$ cat src/rtl/ctrl_pkg.sv
// rtl/ctrl_pkg.sv - shared constants and types for the pipeline control unit
package ctrl_pkg;

  // Primary opcodes
  localparam logic [5:0] OP_RTYPE = 6'h00;
  localparam logic [5:0] OP_J     = 6'h02;
  localparam logic [5:0] OP_BEQ   = 6'h04;
  localparam logic [5:0] OP_BNE   = 6'h05;
  localparam logic [5:0] OP_ADDI  = 6'h08;
  localparam logic [5:0] OP_SLTI  = 6'h0A;
  localparam logic [5:0] OP_ANDI  = 6'h0C;
  localparam logic [5:0] OP_ORI   = 6'h0D;
  localparam logic [5:0] OP_LW    = 6'h23;
  localparam logic [5:0] OP_SH    = 6'h29;
  localparam logic [5:0] OP_SW    = 6'h2B;
  // jr is an R-type funct; it is remapped onto this spare opcode so it decodes
  // in the same case statement as the real opcodes.
  localparam logic [5:0] OP_JR    = 6'h18;

  // R-type funct codes
  localparam logic [5:0] FN_JR  = 6'h08;
  localparam logic [5:0] FN_ADD = 6'h20;
  localparam logic [5:0] FN_SUB = 6'h22;
  localparam logic [5:0] FN_AND = 6'h24;
  localparam logic [5:0] FN_OR  = 6'h25;
  localparam logic [5:0] FN_NOR = 6'h27;
  localparam logic [5:0] FN_SLT = 6'h2A;

  typedef enum logic [2:0] {
    ALU_ADD, ALU_SUB, ALU_AND, ALU_OR, ALU_NOR, ALU_COMPARE
  } alu_fun_e;

  // Polarity of the active-low strobes (REG_RD, MEM_RD, MEM_WR, REG_WR)
  localparam logic ACTIVO    = 1'b0;
  localparam logic DESACTIVO = 1'b1;

  // Bundle widths; the EXE bundle width follows the ALU code width
  localparam int MEM_W = 3;
  localparam int WB_W  = 2;

  // Bubble bundles: nothing is read, written or committed
  localparam logic [MEM_W-1:0] MEM_BUBBLE = {DESACTIVO, DESACTIVO, 1'b1};
  localparam logic [WB_W-1:0]  WB_BUBBLE  = {1'b1, DESACTIVO};

  typedef enum logic [1:0] {
    DIR_PC4 = 2'b00, DIR_J = 2'b01, DIR_JR = 2'b10, DIR_BR = 2'b11
  } sel_dir_e;

  typedef enum logic [1:0] {
    BR_NONE = 2'b00, BR_BEQ = 2'b01, BR_BNE = 2'b10
  } br_kind_e;

  function automatic int exe_w(input int alu_w);
    return alu_w + 2;
  endfunction

endpackage

$ cat src/rtl/ctrl_decode.sv
// rtl/ctrl_decode.sv - combinational instruction to control-bundle decoder
module ctrl_decode
  import ctrl_pkg::*;
#(
  parameter int RA_W  = 5,
  parameter int ALU_W = 3,
  parameter int BR_EN = 1
) (
  input  logic [5:0]                opcode,
  input  logic [5:0]                funct,
  input  logic [RA_W-1:0]           rt,
  input  logic [RA_W-1:0]           rd,
  output logic [exe_w(ALU_W)-1:0]   exe,
  output logic [MEM_W-1:0]          mem,
  output logic [WB_W-1:0]           wb,
  output logic [RA_W-1:0]           wa,
  output logic                      reg_rd,
  output logic                      sel_im,
  output br_kind_e                  br_kind,
  output logic                      is_load,
  output logic                      is_j,
  output logic                      is_jr,
  output logic                      rs_src,
  output logic                      rt_src
);

  logic [5:0]       op_eff;
  logic [ALU_W-1:0] alu;
  logic             sel_alu;
  logic             sel_reg;

  assign op_eff = (opcode == OP_RTYPE && funct == FN_JR) ? OP_JR : opcode;

  // Decode table; anything unrecognised leaves the bubble defaults in place
  always_comb begin
    alu     = ALU_W'(ALU_ADD);
    sel_alu = 1'b0;
    sel_reg = 1'b0;
    mem     = MEM_BUBBLE;
    wb      = WB_BUBBLE;
    reg_rd  = DESACTIVO;
    sel_im  = 1'b0;
    br_kind = BR_NONE;
    is_load = 1'b0;
    is_j    = 1'b0;
    is_jr   = 1'b0;
    rs_src  = 1'b1;
    rt_src  = 1'b0;
    case (op_eff)
      OP_RTYPE: begin
        rt_src  = 1'b1;
        reg_rd  = ACTIVO;
        sel_reg = 1'b1;
        wb      = {1'b1, ACTIVO};
        case (funct)
          FN_ADD:  alu = ALU_W'(ALU_ADD);
          FN_SUB:  alu = ALU_W'(ALU_SUB);
          FN_AND:  alu = ALU_W'(ALU_AND);
          FN_OR:   alu = ALU_W'(ALU_OR);
          FN_NOR:  alu = ALU_W'(ALU_NOR);
          FN_SLT:  alu = ALU_W'(ALU_COMPARE);
          default: begin
            sel_reg = 1'b0;
            wb      = WB_BUBBLE;
          end
        endcase
      end
      OP_ADDI, OP_SLTI, OP_ANDI, OP_ORI: begin
        sel_alu = 1'b1;
        reg_rd  = ACTIVO;
        wb      = {1'b1, ACTIVO};
        case (op_eff)
          OP_SLTI: alu = ALU_W'(ALU_COMPARE);
          OP_ANDI: begin alu = ALU_W'(ALU_AND); sel_im = 1'b1; end
          OP_ORI:  begin alu = ALU_W'(ALU_OR);  sel_im = 1'b1; end
          default: alu = ALU_W'(ALU_ADD);
        endcase
      end
      OP_LW: begin
        sel_alu = 1'b1;
        reg_rd  = ACTIVO;
        mem     = {ACTIVO, DESACTIVO, 1'b1};
        wb      = {1'b0, ACTIVO};
        is_load = 1'b1;
      end
      OP_SW, OP_SH: begin
        sel_alu = 1'b1;
        reg_rd  = ACTIVO;
        rt_src  = 1'b1;
        mem     = {DESACTIVO, ACTIVO, (op_eff == OP_SW)};
      end
      OP_J: begin
        is_j   = 1'b1;
        rs_src = 1'b0;
      end
      OP_JR: begin
        is_jr  = 1'b1;
        reg_rd = ACTIVO;
      end
      OP_BEQ, OP_BNE: begin
        if (BR_EN != 0) begin
          alu     = ALU_W'(ALU_SUB);
          reg_rd  = ACTIVO;
          rt_src  = 1'b1;
          br_kind = (op_eff == OP_BEQ) ? BR_BEQ : BR_BNE;
        end
      end
      default: ;
    endcase
  end

  assign exe = {alu, sel_alu, sel_reg};
  assign wa  = sel_reg ? rd : rt;

endmodule

$ cat src/rtl/ctrl_pipe_unit.sv
// rtl/ctrl_pipe_unit.sv - pipelined control with hazard resolution and event counters
module ctrl_pipe_unit
  import ctrl_pkg::*;
#(
  parameter int RA_W  = 5,
  parameter int ALU_W = 3,
  parameter int BR_EN = 1,
  parameter int CNT_W = 16
) (
  input  logic                    clk,
  input  logic                    reset,
  input  logic [5:0]              opcode,
  input  logic [5:0]              funct,
  input  logic [RA_W-1:0]         rs,
  input  logic [RA_W-1:0]         rt,
  input  logic [RA_W-1:0]         rd,
  input  logic                    zero_exe,
  input  logic                    stall_ext,
  output logic [1:0]              SEL_DIR,
  output logic                    pc_wr,
  output logic                    ifid_wr,
  output logic                    resetIF,
  output logic                    REG_RD,
  output logic                    SEL_IM,
  output logic [ALU_W+1:0]        ctrl_EXE,
  output logic [MEM_W-1:0]        ctrl_MEM,
  output logic [WB_W-1:0]         ctrl_WB,
  output logic [RA_W-1:0]         wa_mem,
  output logic [RA_W-1:0]         wa_wb,
  output logic [CNT_W-1:0]        stall_cnt,
  output logic [CNT_W-1:0]        flush_cnt
);

  logic [ALU_W+1:0] id_exe;
  logic [MEM_W-1:0] id_mem;
  logic [WB_W-1:0]  id_wb;
  logic [RA_W-1:0]  id_wa;
  br_kind_e         id_br;
  logic             id_load, id_j, id_jr, id_rs_src, id_rt_src;

  // ID/EX keeps the branch kind and load flag alongside the visible bundle
  logic [ALU_W+1:0] idex_exe;
  logic [MEM_W-1:0] idex_mem;
  logic [WB_W-1:0]  idex_wb;
  logic [RA_W-1:0]  idex_wa;
  br_kind_e         idex_br;
  logic             idex_load;
  logic [MEM_W-1:0] exmem_mem;
  logic [WB_W-1:0]  exmem_wb;
  logic [RA_W-1:0]  exmem_wa;
  logic [WB_W-1:0]  memwb_wb;
  logic [RA_W-1:0]  memwb_wa;

  logic br_taken, load_use, kill_id, jump_go;

  ctrl_decode #(.RA_W(RA_W), .ALU_W(ALU_W), .BR_EN(BR_EN)) u_decode (
    .opcode  (opcode),
    .funct   (funct),
    .rt      (rt),
    .rd      (rd),
    .exe     (id_exe),
    .mem     (id_mem),
    .wb      (id_wb),
    .wa      (id_wa),
    .reg_rd  (REG_RD),
    .sel_im  (SEL_IM),
    .br_kind (id_br),
    .is_load (id_load),
    .is_j    (id_j),
    .is_jr   (id_jr),
    .rs_src  (id_rs_src),
    .rt_src  (id_rt_src)
  );

  assign br_taken = (idex_br == BR_BEQ && zero_exe) || (idex_br == BR_BNE && !zero_exe);
  assign load_use = idex_load && (idex_wa != '0) &&
                    ((id_rs_src && rs == idex_wa) || (id_rt_src && rt == idex_wa));
  // The ID slot is discarded by a taken branch (wrong path) or held by load-use
  assign kill_id  = br_taken || load_use;
  assign jump_go  = (id_j || id_jr) && !kill_id;

  // Next-PC and IF/ID steering, in priority order freeze > branch > load-use > jump
  always_comb begin
    SEL_DIR = DIR_PC4;
    pc_wr   = 1'b1;
    ifid_wr = 1'b1;
    resetIF = 1'b0;
    if (stall_ext) begin
      pc_wr   = 1'b0;
      ifid_wr = 1'b0;
    end else if (br_taken) begin
      SEL_DIR = DIR_BR;
      resetIF = 1'b1;
    end else if (load_use) begin
      pc_wr   = 1'b0;
      ifid_wr = 1'b0;
    end else if (id_j) begin
      SEL_DIR = DIR_J;
      resetIF = 1'b1;
    end else if (id_jr) begin
      SEL_DIR = DIR_JR;
      resetIF = 1'b1;
    end
  end

  // Stage registers advance together unless memory freezes the pipe
  always_ff @(posedge clk or posedge reset) begin
    if (reset) begin
      idex_exe  <= '0;
      idex_mem  <= MEM_BUBBLE;
      idex_wb   <= WB_BUBBLE;
      idex_wa   <= '0;
      idex_br   <= BR_NONE;
      idex_load <= 1'b0;
      exmem_mem <= MEM_BUBBLE;
      exmem_wb  <= WB_BUBBLE;
      exmem_wa  <= '0;
      memwb_wb  <= WB_BUBBLE;
      memwb_wa  <= '0;
    end else if (!stall_ext) begin
      if (kill_id) begin
        idex_exe  <= '0;
        idex_mem  <= MEM_BUBBLE;
        idex_wb   <= WB_BUBBLE;
        idex_wa   <= '0;
        idex_br   <= BR_NONE;
        idex_load <= 1'b0;
      end else begin
        idex_exe  <= id_exe;
        idex_mem  <= id_mem;
        idex_wb   <= id_wb;
        idex_wa   <= id_wa;
        idex_br   <= id_br;
        idex_load <= id_load;
      end
      exmem_mem <= idex_mem;
      exmem_wb  <= idex_wb;
      exmem_wa  <= idex_wa;
      memwb_wb  <= exmem_wb;
      memwb_wa  <= exmem_wa;
    end
  end

  // Saturating stall/flush event counters; frozen cycles are not counted
  always_ff @(posedge clk or posedge reset) begin
    if (reset) begin
      stall_cnt <= '0;
      flush_cnt <= '0;
    end else if (!stall_ext) begin
      if (load_use && !br_taken && stall_cnt != '1)
        stall_cnt <= stall_cnt + CNT_W'(1);
      if ((br_taken || jump_go) && flush_cnt != '1)
        flush_cnt <= flush_cnt + CNT_W'(1);
    end
  end

  assign ctrl_EXE = idex_exe;
  assign ctrl_MEM = exmem_mem;
  assign wa_mem   = exmem_wa;
  assign ctrl_WB  = memwb_wb;
  assign wa_wb    = memwb_wa;

endmodule

$ cat config.mk
export PLATFORM = ihp-sg13g2
export DESIGN_NAME = ctrl_pipe_unit
export DESIGN_NICKNAME = d
export VERILOG_FILES = /design/src/rtl/ctrl_pkg.sv /design/src/rtl/ctrl_decode.sv /design/src/rtl/ctrl_pipe_unit.sv
export SDC_FILE = /design/constraint.sdc
export NUM_CORES = 1
export LEC_CHECK = 0
export ABC_CLOCK_PERIOD_IN_PS = 3100
export BUFFER_PORTS_ARGS = -buffer_cell sg13g2_buf_2
export CORE_MARGIN = 30
export CORE_UTILIZATION = 30
export CTS_CLUSTER_DIAMETER = 30
export CTS_CLUSTER_SIZE = 6
export DETAILED_ROUTE_END_ITERATION = 10
export GPL_ROUTABILITY_DRIVEN = 0
export GPL_TIMING_DRIVEN = 0
export SKIP_CTS_REPAIR_TIMING = 1
export SLEW_MARGIN = 20
export SYNTH_ARGS = -nofsm -noshare
export SYNTH_HDL_FRONTEND = slang
export SYNTH_SLANG_ARGS = --single-unit
$ cat constraint.sdc
create_clock -name clk -period 3.1 [get_ports clk]
set_input_delay 0.155 -clock clk [delete_from_list [all_inputs] [get_ports clk]]
set_output_delay 0.155 -clock clk [all_outputs]
set_load 0.01 [all_outputs]
==> flow_summary.ini, run 1 <==
[status]
outcome = complete, but fails checks
violations = max-fanout violations

[sta]
drv_fanout = 1
fin_crit_ns = 1.96
finalCritPeriodShare_pct = 63.4
tightest_slew_ns = 0.308
slew_viol_final = 0
clock.fmax_mhz = 509
setup_viol = 0
relSlewSlack_pct = 87.7
rsz0062_at_grt = false
final.setup.tns_ns = 0
hold_violations = 0
worst_clock_skew_ns = 0.00457

[route]
metal3WireLength_um = 6750
antenna_left = 0
via_count = 2952
metal2_length_um = 8150
dr.pass1.iters = 6
wire_per_inst_um = 29.8
route.detailed.drc = 0
drtIter0Drc = 94
top_layer = Metal4
wl_um = 15000
viasPerCell = 5.87
wl_metal4_um = 72

[min_path]
hold_class = primary input to flop

[worst_setup_path]
critPathTopFamily = buffers and inverters
cp_slowest_cell = dfrbpq_1
path_class = flop to primary output
end_kind = primary output
path_cells = xor2_1 -> nor3_1 -> nand3_1 -> o21ai_1 -> buf_4 -> buf_1 -> buf_8 -> nand3_1 -> nor2b_1 -> buf_1 -> buf_2
worstSetupStartpointType = flop
crit_arrival_ns = 1.81
critPathRequiredTime_ns = 2.94
cp_num_buf_inv = 5
slowest_delay_ns = 0.23
critPathMaxFanout = 8

[global_routing]
grt_max_degree = 17
grt_pass1_wl_um = 22500
gr-total-overflow = 0
first_global_vias = 3157
gr-usage-all-layers_pct = 4.82
grt_antenna_before_repair = 0

[floorplan]
nWellTaps = 0
row_count = 38
ioPinCount = 90
start_util_pct = 30.6
coreArea_sq_um = 21000
die_y_um = 206
die-area_sq_um = 42500
fp.dieW_um = 206

[clocking]
cts_tree = done
clk_latency_ns = 0.29
cts_sinks = 65
cts_buffers = 17
cts_max_level = 4
cts_root_buffer = buf_8
clk_pin_slew_ns = 0.03
clock_path_buffers = 2

[synthesis]
yosysTopAreaCell = dfrbpq_1
netlist_area_sq_um = 6410
synth-seq-cells = 65
synth.top_cell.area_share_pct = 49.7
netlist_top_cells_area = dfrbpq_1, mux2_1, xnor2_1
synth_cell_types = 34
syn_area_per_cell_sq_um = 17.9
ys_seq_area_share_pct = 49.7
synth-main-ff-cell = dfrbpq_1
yosysWarnings = 1
syn_inst = 359
synthesis.nets = 390

[layout]
syn_to_final_growth_pct = 28.1
diodes = 0
drive_above_1_share_pct = 26.4
fin_util_pct = 39.2
fin_nets = 521

[power]
pwr-share-comb_pct = 8.3
p_leak_nw = 846
internal_power_mw = 2.08
clkPwrFrac_pct = 43.4
switching_power_mw = 0.457
peakVddDrop_uv = 3470
pwr-share-seq_pct = 48.4
swShare_pct = 18.0
pwr_density_cell_nw_per_um2 = 309

[job]
drv_cap = 0

[place]
port_buffers = 88
dp_hpwl_um = 12200
==> per-layer routing <==
| layer | vias up | global-route usage [%] |
|---|---|---|
| Metal2 | 1368 | 11.9 |
| Metal4 | 0 | 0 |
| Metal5 | - | 0 |
| Metal3 | 20 | 7.80 |
| Metal1 | 1564 | - |
==> placed cells by master (no fill, tap or decap), drive strengths merged, types with 12 or more instances in the layout <==
master,synthesis,routed
xnor2,24,24
and2,19,19
o21ai,21,21
mux2,23,23
xor2,12,12
buf,16,145
nand2,34,34
nor2,17,17
nand4,16,16
dfrbpq,65,65
nor3,16,16
inv,22,37
==> state kept, by name, indices dropped and copies added, names as in the netlist, 2 cells and up <==
signal and count:
stall_cnt 16, ctrl_MEM 3, flush_cnt 16, ctrl_EXE 5, idex_wa 5, wa_mem 5
wa_wb 5, idex_mem 3, ctrl_WB 2, idex_br 2
==> worst paths after layout <==
check                            start            to  slack, ns  cells past startpoint
max                         idex_wa[4]         pc_wr       1.14                     11
min                          opcode[1]   idex_mem[0]       0.14                      3
max reg2reg                 idex_wa[1]  flush_cnt[2]       1.31                      8
min reg2reg                idex_mem[1]   idex_mem[1]       0.28                      2
max in group asynchronous        reset  flush_cnt[5]       2.37                      5
min in group asynchronous        reset   ctrl_EXE[4]       0.40                      3
==> through the flow <==
| step | cells | hold slack (ns) | cell area (sq um) | power, mW | setup slack, ns |
|---|---|---|---|---|---|
| finish | 503 | 0.144 | 8220 | 2.54 | 1.14 |
| detailed placement | 471 | 0.281 | 7380 | 1.45 | 1.17 |
| global route | 503 | 0.133 | 8220 | 2.63 | 0.970 |
| floorplan | 359 | 0.262 | 6410 | 1.35 | 1.60 |
| CTS | 503 | 0.129 | 8220 | 2.57 | 1.08 |
| global placement | 447 | 0.276 | 7210 | 1.44 | 1.10 |
==> worst min-delay path: stages <==
cell	delay, ns
buf_2	0.10
nand3b_1	0.09
o21ai_1	0.05
==> Yosys cell counts (4+ instances only) <==
library cell	n
a21o_1	8
a21oi_1	5
a22oi_1	7
and2_1	19
buf_1	7
buf_8	4
dfrbpq_1	65
inv_1	22
mux2_1	23
nand2_1	33
nand2b_1	10
nand3_1	10
nand4_1	16
nor2_1	13
nor2_2	4
nor2b_1	8
nor3_1	9
nor3_2	7
nor4_1	5
nor4_2	5
o21ai_1	21
or2_1	5
xnor2_1	24
xor2_1	12
==> power groups by stage <==
stage / Clock, mW / Combinational [mW] / Sequential [mW]
2_1_floorplan: 0 / 0.110 / 1.24
5_1_grt: 1.16 / 0.232 / 1.24
3_3_place_gp: 0 / 0.204 / 1.24
4_1_cts: 1.12 / 0.216 / 1.23
3_5_place_dp: 0 / 0.215 / 1.24
6_report: 1.10 / 0.210 / 1.23
==> layout make-up <==
| type | count | area (sq um) |
|---|---|---|
| multi-input cells | 256 | 2900 |
| plain buffers | 16 | 207 |
| clock buffers | 17 | 749 |
| fillers | 1328 | 12700 |
| clock inverters | 15 | 81.6 |
| flip-flops and latches | 65 | 3180 |
| inverters | 22 | 120 |
| repair buffers | 112 | 973 |
==> kinds of logic (layout without fill, tap and decap cells) <==
group / count (synthesis) / after routing / share of synthesized area, %
simple gates: 152 / 152 / 23.2
flops: 65 / 65 / 49.7
compound gates: 45 / 45 / 7.35
buf+inv: 38 / 182 / 5.09
xor+xnor: 36 / 36 / 8.15
mux: 23 / 23 / 6.51
Power figures use the tool's default switching activity.
==> run 2: changes to the inputs <==
ABC_AREA = 1   (was unset)
ABC_CLOCK_PERIOD_IN_PS = 1850   (was 3100)
clock period = 1.85 ns   (was 3.1 ns; I/O delays follow)
==> run 2 against run 1 <==
The flow finishes with violations (max-fanout violations, negative setup slack). First-iteration DRC count increased by 51%. Clock-buffer cell count unchanged. Clock skew decreased by 0.0015 ns. Sequential share of layout area fell by 2.3 points. Utilization up 2.6 points. Worst setup slack got worse by 1.2 ns. Critical path depth rose by 3. Worst hold slack lost 0.089 ns. Wire length increased by 4.9%. Synthesized cell count increased by 23%. Non-clock buffer count up 36. Die area is 0.20% higher. Largest cell class unchanged.
==> flow_summary.ini, run 2 <==
[layout]
syn_to_final_growth_pct = 36.4
diodes = 0
reg_top3 = flush_cnt x16, stall_cnt x16
drive_above_1_share_pct = 23.1
fin_nets = 641
layout_commonest_cell = nand2_1
final_cell_mix = nand2_1, buf_2, inv_1, buf_1, dfrbpq_1

[sta]
hold_violations = 0
timing.hold.ws_ns = 0.0556
fin_crit_ns = 1.92
setup_slack_ns = -0.0722
rsz0062_at_grt = true
relSlewSlack_pct = 89.9
drv_fanout = 1
finalCritPeriodShare_pct = 104
tightest_slew_ns = 0.254
worst_clock_skew_ns = 0.00303
setup_viol = 18
clock.fmax_mhz = 520
slew_viol_final = 0

[global_routing]
gr-usage-all-layers_pct = 4.78
first_global_vias = 3337
grt_max_degree = 17
gr-total-overflow = 0
grt_pass1_wl_um = 22800
grt_antenna_before_repair = 0

[synthesis]
muxShareOfSynthArea_pct = 1.41
synthSimpleGateAreaFrac_pct = 26.2
ys_seq_area_share_pct = 49.5
yosysTopAreaCell = dfrbpq_1
synth_comb_area_leader = simple AND/OR/NAND/NOR gates
synth-seq-cells = 65
synth.most_common_cell = nand2_1
synth-main-ff-cell = dfrbpq_1
synthesis.nets = 471
yosysWarnings = 1
netlist_top_cells_area = dfrbpq_1, nand2_1, o21ai_1
synth_compound_area_share_pct = 9.37
netlist_area_sq_um = 6430
synth_xor_area_share_pct = 6.32
synthTopCellsByCount = nand2_1, dfrbpq_1, inv_1
synth_cell_types = 28
syn_inst = 440
synth.top_cell.area_share_pct = 49.5
syn_area_per_cell_sq_um = 14.6

[floorplan]
row_count = 38
fp.dieW_um = 206
coreArea_sq_um = 21000
start_util_pct = 30.7
die-area_sq_um = 42600
die_y_um = 206
ioPinCount = 90
nWellTaps = 0

[worst_setup_path]
worstSetupStartpointType = flop
slowest_delay_ns = 0.19
critPathRequiredTime_ns = 2.03
path_cells = nand3_1 -> nor2b_2 -> nand3_1 -> nor3_2 -> nand3_1 -> nor3_2 -> nand3_1 -> buf_4 -> nor3_2 -> nor2_2 -> buf_8 -> buf_4 -> nand2_1 -> nand2_2
path_class = flop to flop
cp_slowest_cell = dfrbpq_2
end_kind = flop
critPathMaxFanout = 8
crit_top_cell = nand3_1
crit_arrival_ns = 2.10

[place]
dp_slack_ns = -0.623
dp_hpwl_um = 12300
port_buffers = 88

[route]
wl_um = 15700
via_count = 3356
dr.pass1.iters = 4
wire_per_inst_um = 25.2
viasPerCell = 5.39
antenna_left = 0
route.detailed.drc = 0
drtIter0Drc = 142

[clocking]
clk_pin_slew_ns = 0.03
cts_root_buffer = buf_8
cts_max_level = 4
cts_sinks = 65
clock_path_buffers = 2
cts_tree = done
cts_buffers = 17
clk_latency_ns = 0.29

[power]
peakVddDrop_uv = 4970
p_leak_nw = 816
pwr_density_cell_nw_per_um2 = 477

[status]
outcome = complete, but fails checks
violations = max-fanout violations, negative setup slack

[min_path]
hold_class = primary input to flop

[job]
drv_cap = 0
==> run 2: cell count changes after synthesis, sizes merged, moves of 8 or more <==
cell | before | now
a21oi | 6 | 15
nand2 | 34 | 107
a21o | 8 | 0
inv | 22 | 60
nand4 | 16 | 3
mux2 | 23 | 5
o21ai | 21 | 47
and2 | 19 | 5
nand3 | 10 | 20
==> run 2: critical path, delay by kind of cell (launching register included) <==
family / cells / cell delay [ns]
buffers and inverters: 3 / 0.29
DFF: 1 / 0.19
and+or+nand+nor: 11 / 1.33
==> run 2: final cells by class <==
type	count	area, sq um
clock inverters	15	81.6
plain buffers	12	160
multi-input cells	302	2840
flip-flops and latches	65	3200
clock buffers	17	749
fillers	1324	12200
repair buffers	152	1420
inverters	60	327
==> run 2: path summary, 6_finish.rpt <==
kind	slack (ns)	start	to	cells past startpoint
max reg2reg	-0.07	flush_cnt[0]	flush_cnt[2]	14
min	0.06	rd[2]	idex_wa[2]	4
max	-0.07	flush_cnt[0]	flush_cnt[2]	14
max in group asynchronous	0.90	reset	wa_wb[3]	6
min in group asynchronous	0.35	reset	idex_mem[1]	4
min reg2reg	0.29	ctrl_MEM[1]	ctrl_MEM[1]	2
==> run 2: cells by family after synthesis <==
group,Yosys count
simple gates,204
buf+inv,73
compound gates,65
flops,65
xor+xnor,28
mux,5
==> run 2: power breakdown <==
part           switching [mW]  internal, mW
Sequential             0.0401          1.98
Clock                   0.535          1.32
Combinational           0.170         0.139
Total                   0.745          3.44
==> run 2: per-stage QoR <==
stage	total power [mW]	instance area (sq um)	utilization (%)	TNS, ns	instances
floorplan	2.18	6430	-	0	440
global placement	2.31	7230	34.5	-10.85	528
detailed placement	2.32	7390	35.2	-12.90	550
CTS	4.20	8220	39.2	-13.24	582
global route	4.33	8770	41.8	-4.49	623
finish	4.18	8770	41.8	-0.570	623
==> run 2: per-layer routing <==
layer | track usage (%) | wire length [um]
Metal2 | 11.8 | 8470
Metal5 | 0 | 0
Metal4 | 0 | 258
Metal3 | 7.76 | 6960
==> run 3: changes to the inputs <==
SETUP_SLACK_MARGIN = 0.2   (was unset)
==> run 3 against run 2 <==
The flow still finishes with violations (max-fanout violations, negative setup slack). Sequential power about the same. Maximum frequency decreased by 2.0%. Clock skew increased by 0.00055 ns. Cell count increased by 1.9%. Wire length increased by 1.6%. Cell area increased by 2.4%. Total power about the same. Critical path type unchanged. Critical endpoint is now flush_cnt[9]. Largest cell class unchanged.
==> flow_summary.ini, run 3 (same netlist as run 2, synthesis figures left out) <==
[worst_setup_path]
crit_arrival_ns = 2.13
rr_worst_depth = 16
r2r-start = flush_cnt[1]
worstSetupStartpointType = flop
critPathMaxFanout = 6
critPathRequiredTime_ns = 2.02
r2r_end = flush_cnt[9]
ff2ff_setup_slack_ns = -0.11
path_class = flop to flop
end_kind = flop

[layout]
fillerInstances = 1330
drive_above_1_share_pct = 26.5
multi_input_area_sq_um = 2900
fin_nets = 653
final_cell_mix = buf_2, nand2_1, buf_1, inv_1, dfrbpq_1
seq_area_sq_um = 3200
syn_to_final_growth_pct = 39.7
reg_top3 = flush_cnt x16, stall_cnt x16
layout_commonest_cell = buf_2
diodes = 0

[place]
dp_slack_ns = -0.484
port_buffers = 88
dp_hpwl_um = 12200

[min_path]
hp-start = opcode[1]
hold_class = primary input to flop
hold_depth = 2
hold_path_end = idex_mem[0]

[clocking]
cts_sinks = 65
clk_latency_ns = 0.29
clock_path_buffers = 2
cts_max_level = 4
cts_root_buffer = buf_8
cts_tree = done
cts_buffers = 17
clk_pin_slew_ns = 0.03

[sta]
fin_crit_ns = 1.96
slew_viol_final = 0
setup_viol = 15
timing.hold.ws_ns = 0.0125
rsz0062_at_grt = true
drv_fanout = 1
relSlewSlack_pct = 89.6
clock.fmax_mhz = 510
tightest_slew_ns = 0.262
finalCritPeriodShare_pct = 106
final.setup.tns_ns = -1.14
hold_violations = 0
setup_slack_ns = -0.111
worst_clock_skew_ns = 0.00358

[route]
wl_um = 15900
route.detailed.drc = 0
drtIter0Drc = 189
antenna_left = 0
dr.pass1.iters = 6
viasPerCell = 5.37
via_count = 3410
wire_per_inst_um = 25.1

[global_routing]
grt_antenna_before_repair = 0
first_global_vias = 3349
gr-usage-all-layers_pct = 4.80
grt_pass1_wl_um = 22800
grt_max_degree = 17
gr-total-overflow = 0

[power]
p_leak_nw = 804
p_total_mw = 4.19
peakVddDrop_uv = 6620
pwr_density_cell_nw_per_um2 = 466

[floorplan]
nWellTaps = 0
start_util_pct = 30.7
die_y_um = 206
row_count = 38
ioPinCount = 90
fp.dieW_um = 206
die-area_sq_um = 42600
coreArea_sq_um = 21000

[status]
outcome = complete, but fails checks
violations = max-fanout violations, negative setup slack

[job]
drv_cap = 0
-- run 3: cell type report --
type / instances / share of cell area, %
plain buffers: 13 / 1.94
clock buffers: 17 / 8.34
multi-input cells: 302 / 32.3
repair buffers: 163 / 17.2
inverters: 60 / 3.72
flip-flops and latches: 65 / 35.6
clock inverters: 15 / 0.909
-- run 3: routing by layer --
layer | vias to the layer above | part of all wire [%] | GRT usage, % | routed length (um)
Metal3 | 72 | 44 | 7.84 | 7050
Metal4 | 0 | 1.8 | 0 | 282
Metal5 | - | 0 | 0 | 0
Metal2 | 1506 | 54 | 11.8 | 8620
Metal1 | 1832 | - | - | -
-- run 3: power by group --
group          internal (mW)  switching (mW)
Sequential              1.98          0.0355
Combinational          0.145           0.178
Clock                   1.32           0.529
Total                   3.44           0.742
-- run 3: worst max-delay path by stage --
stage	startpoint	to	depth (start not counted)
floorplan	flush_cnt[0]	flush_cnt[0]	13
global placement	flush_cnt[0]	flush_cnt[0]	13
detailed placement	flush_cnt[0]	flush_cnt[3]	14
CTS	flush_cnt[0]	flush_cnt[0]	14
global route	flush_cnt[1]	flush_cnt[9]	16
finish	flush_cnt[1]	flush_cnt[9]	16
-- run 3: metrics by stage --
step           instances  utilization [%]  instance area (sq um)
2_1_floorplan        440                -                   6460
3_3_place_gp         528             34.6                   7260
3_5_place_dp         550             35.4                   7420
4_1_cts              582             39.3                   8250
5_1_grt              635             42.8                   8980
6_report             635             42.8                   8980
-- run 3: worst max-delay path: stages, from the launching register on --
cell and delay, ns:
dfrbpq_2 0.19, nand3_1 0.17, nor2b_2 0.10, nand3_1 0.11
buf_4 0.10, nor3_2 0.11, nand3_1 0.11, buf_4 0.10
nor3_2 0.14, nand3_1 0.16, nor3_2 0.14, inv_1 0.06
nand2_2 0.08, buf_8 0.10, buf_2 0.07, nand2_2 0.04
nand2_1 0.04
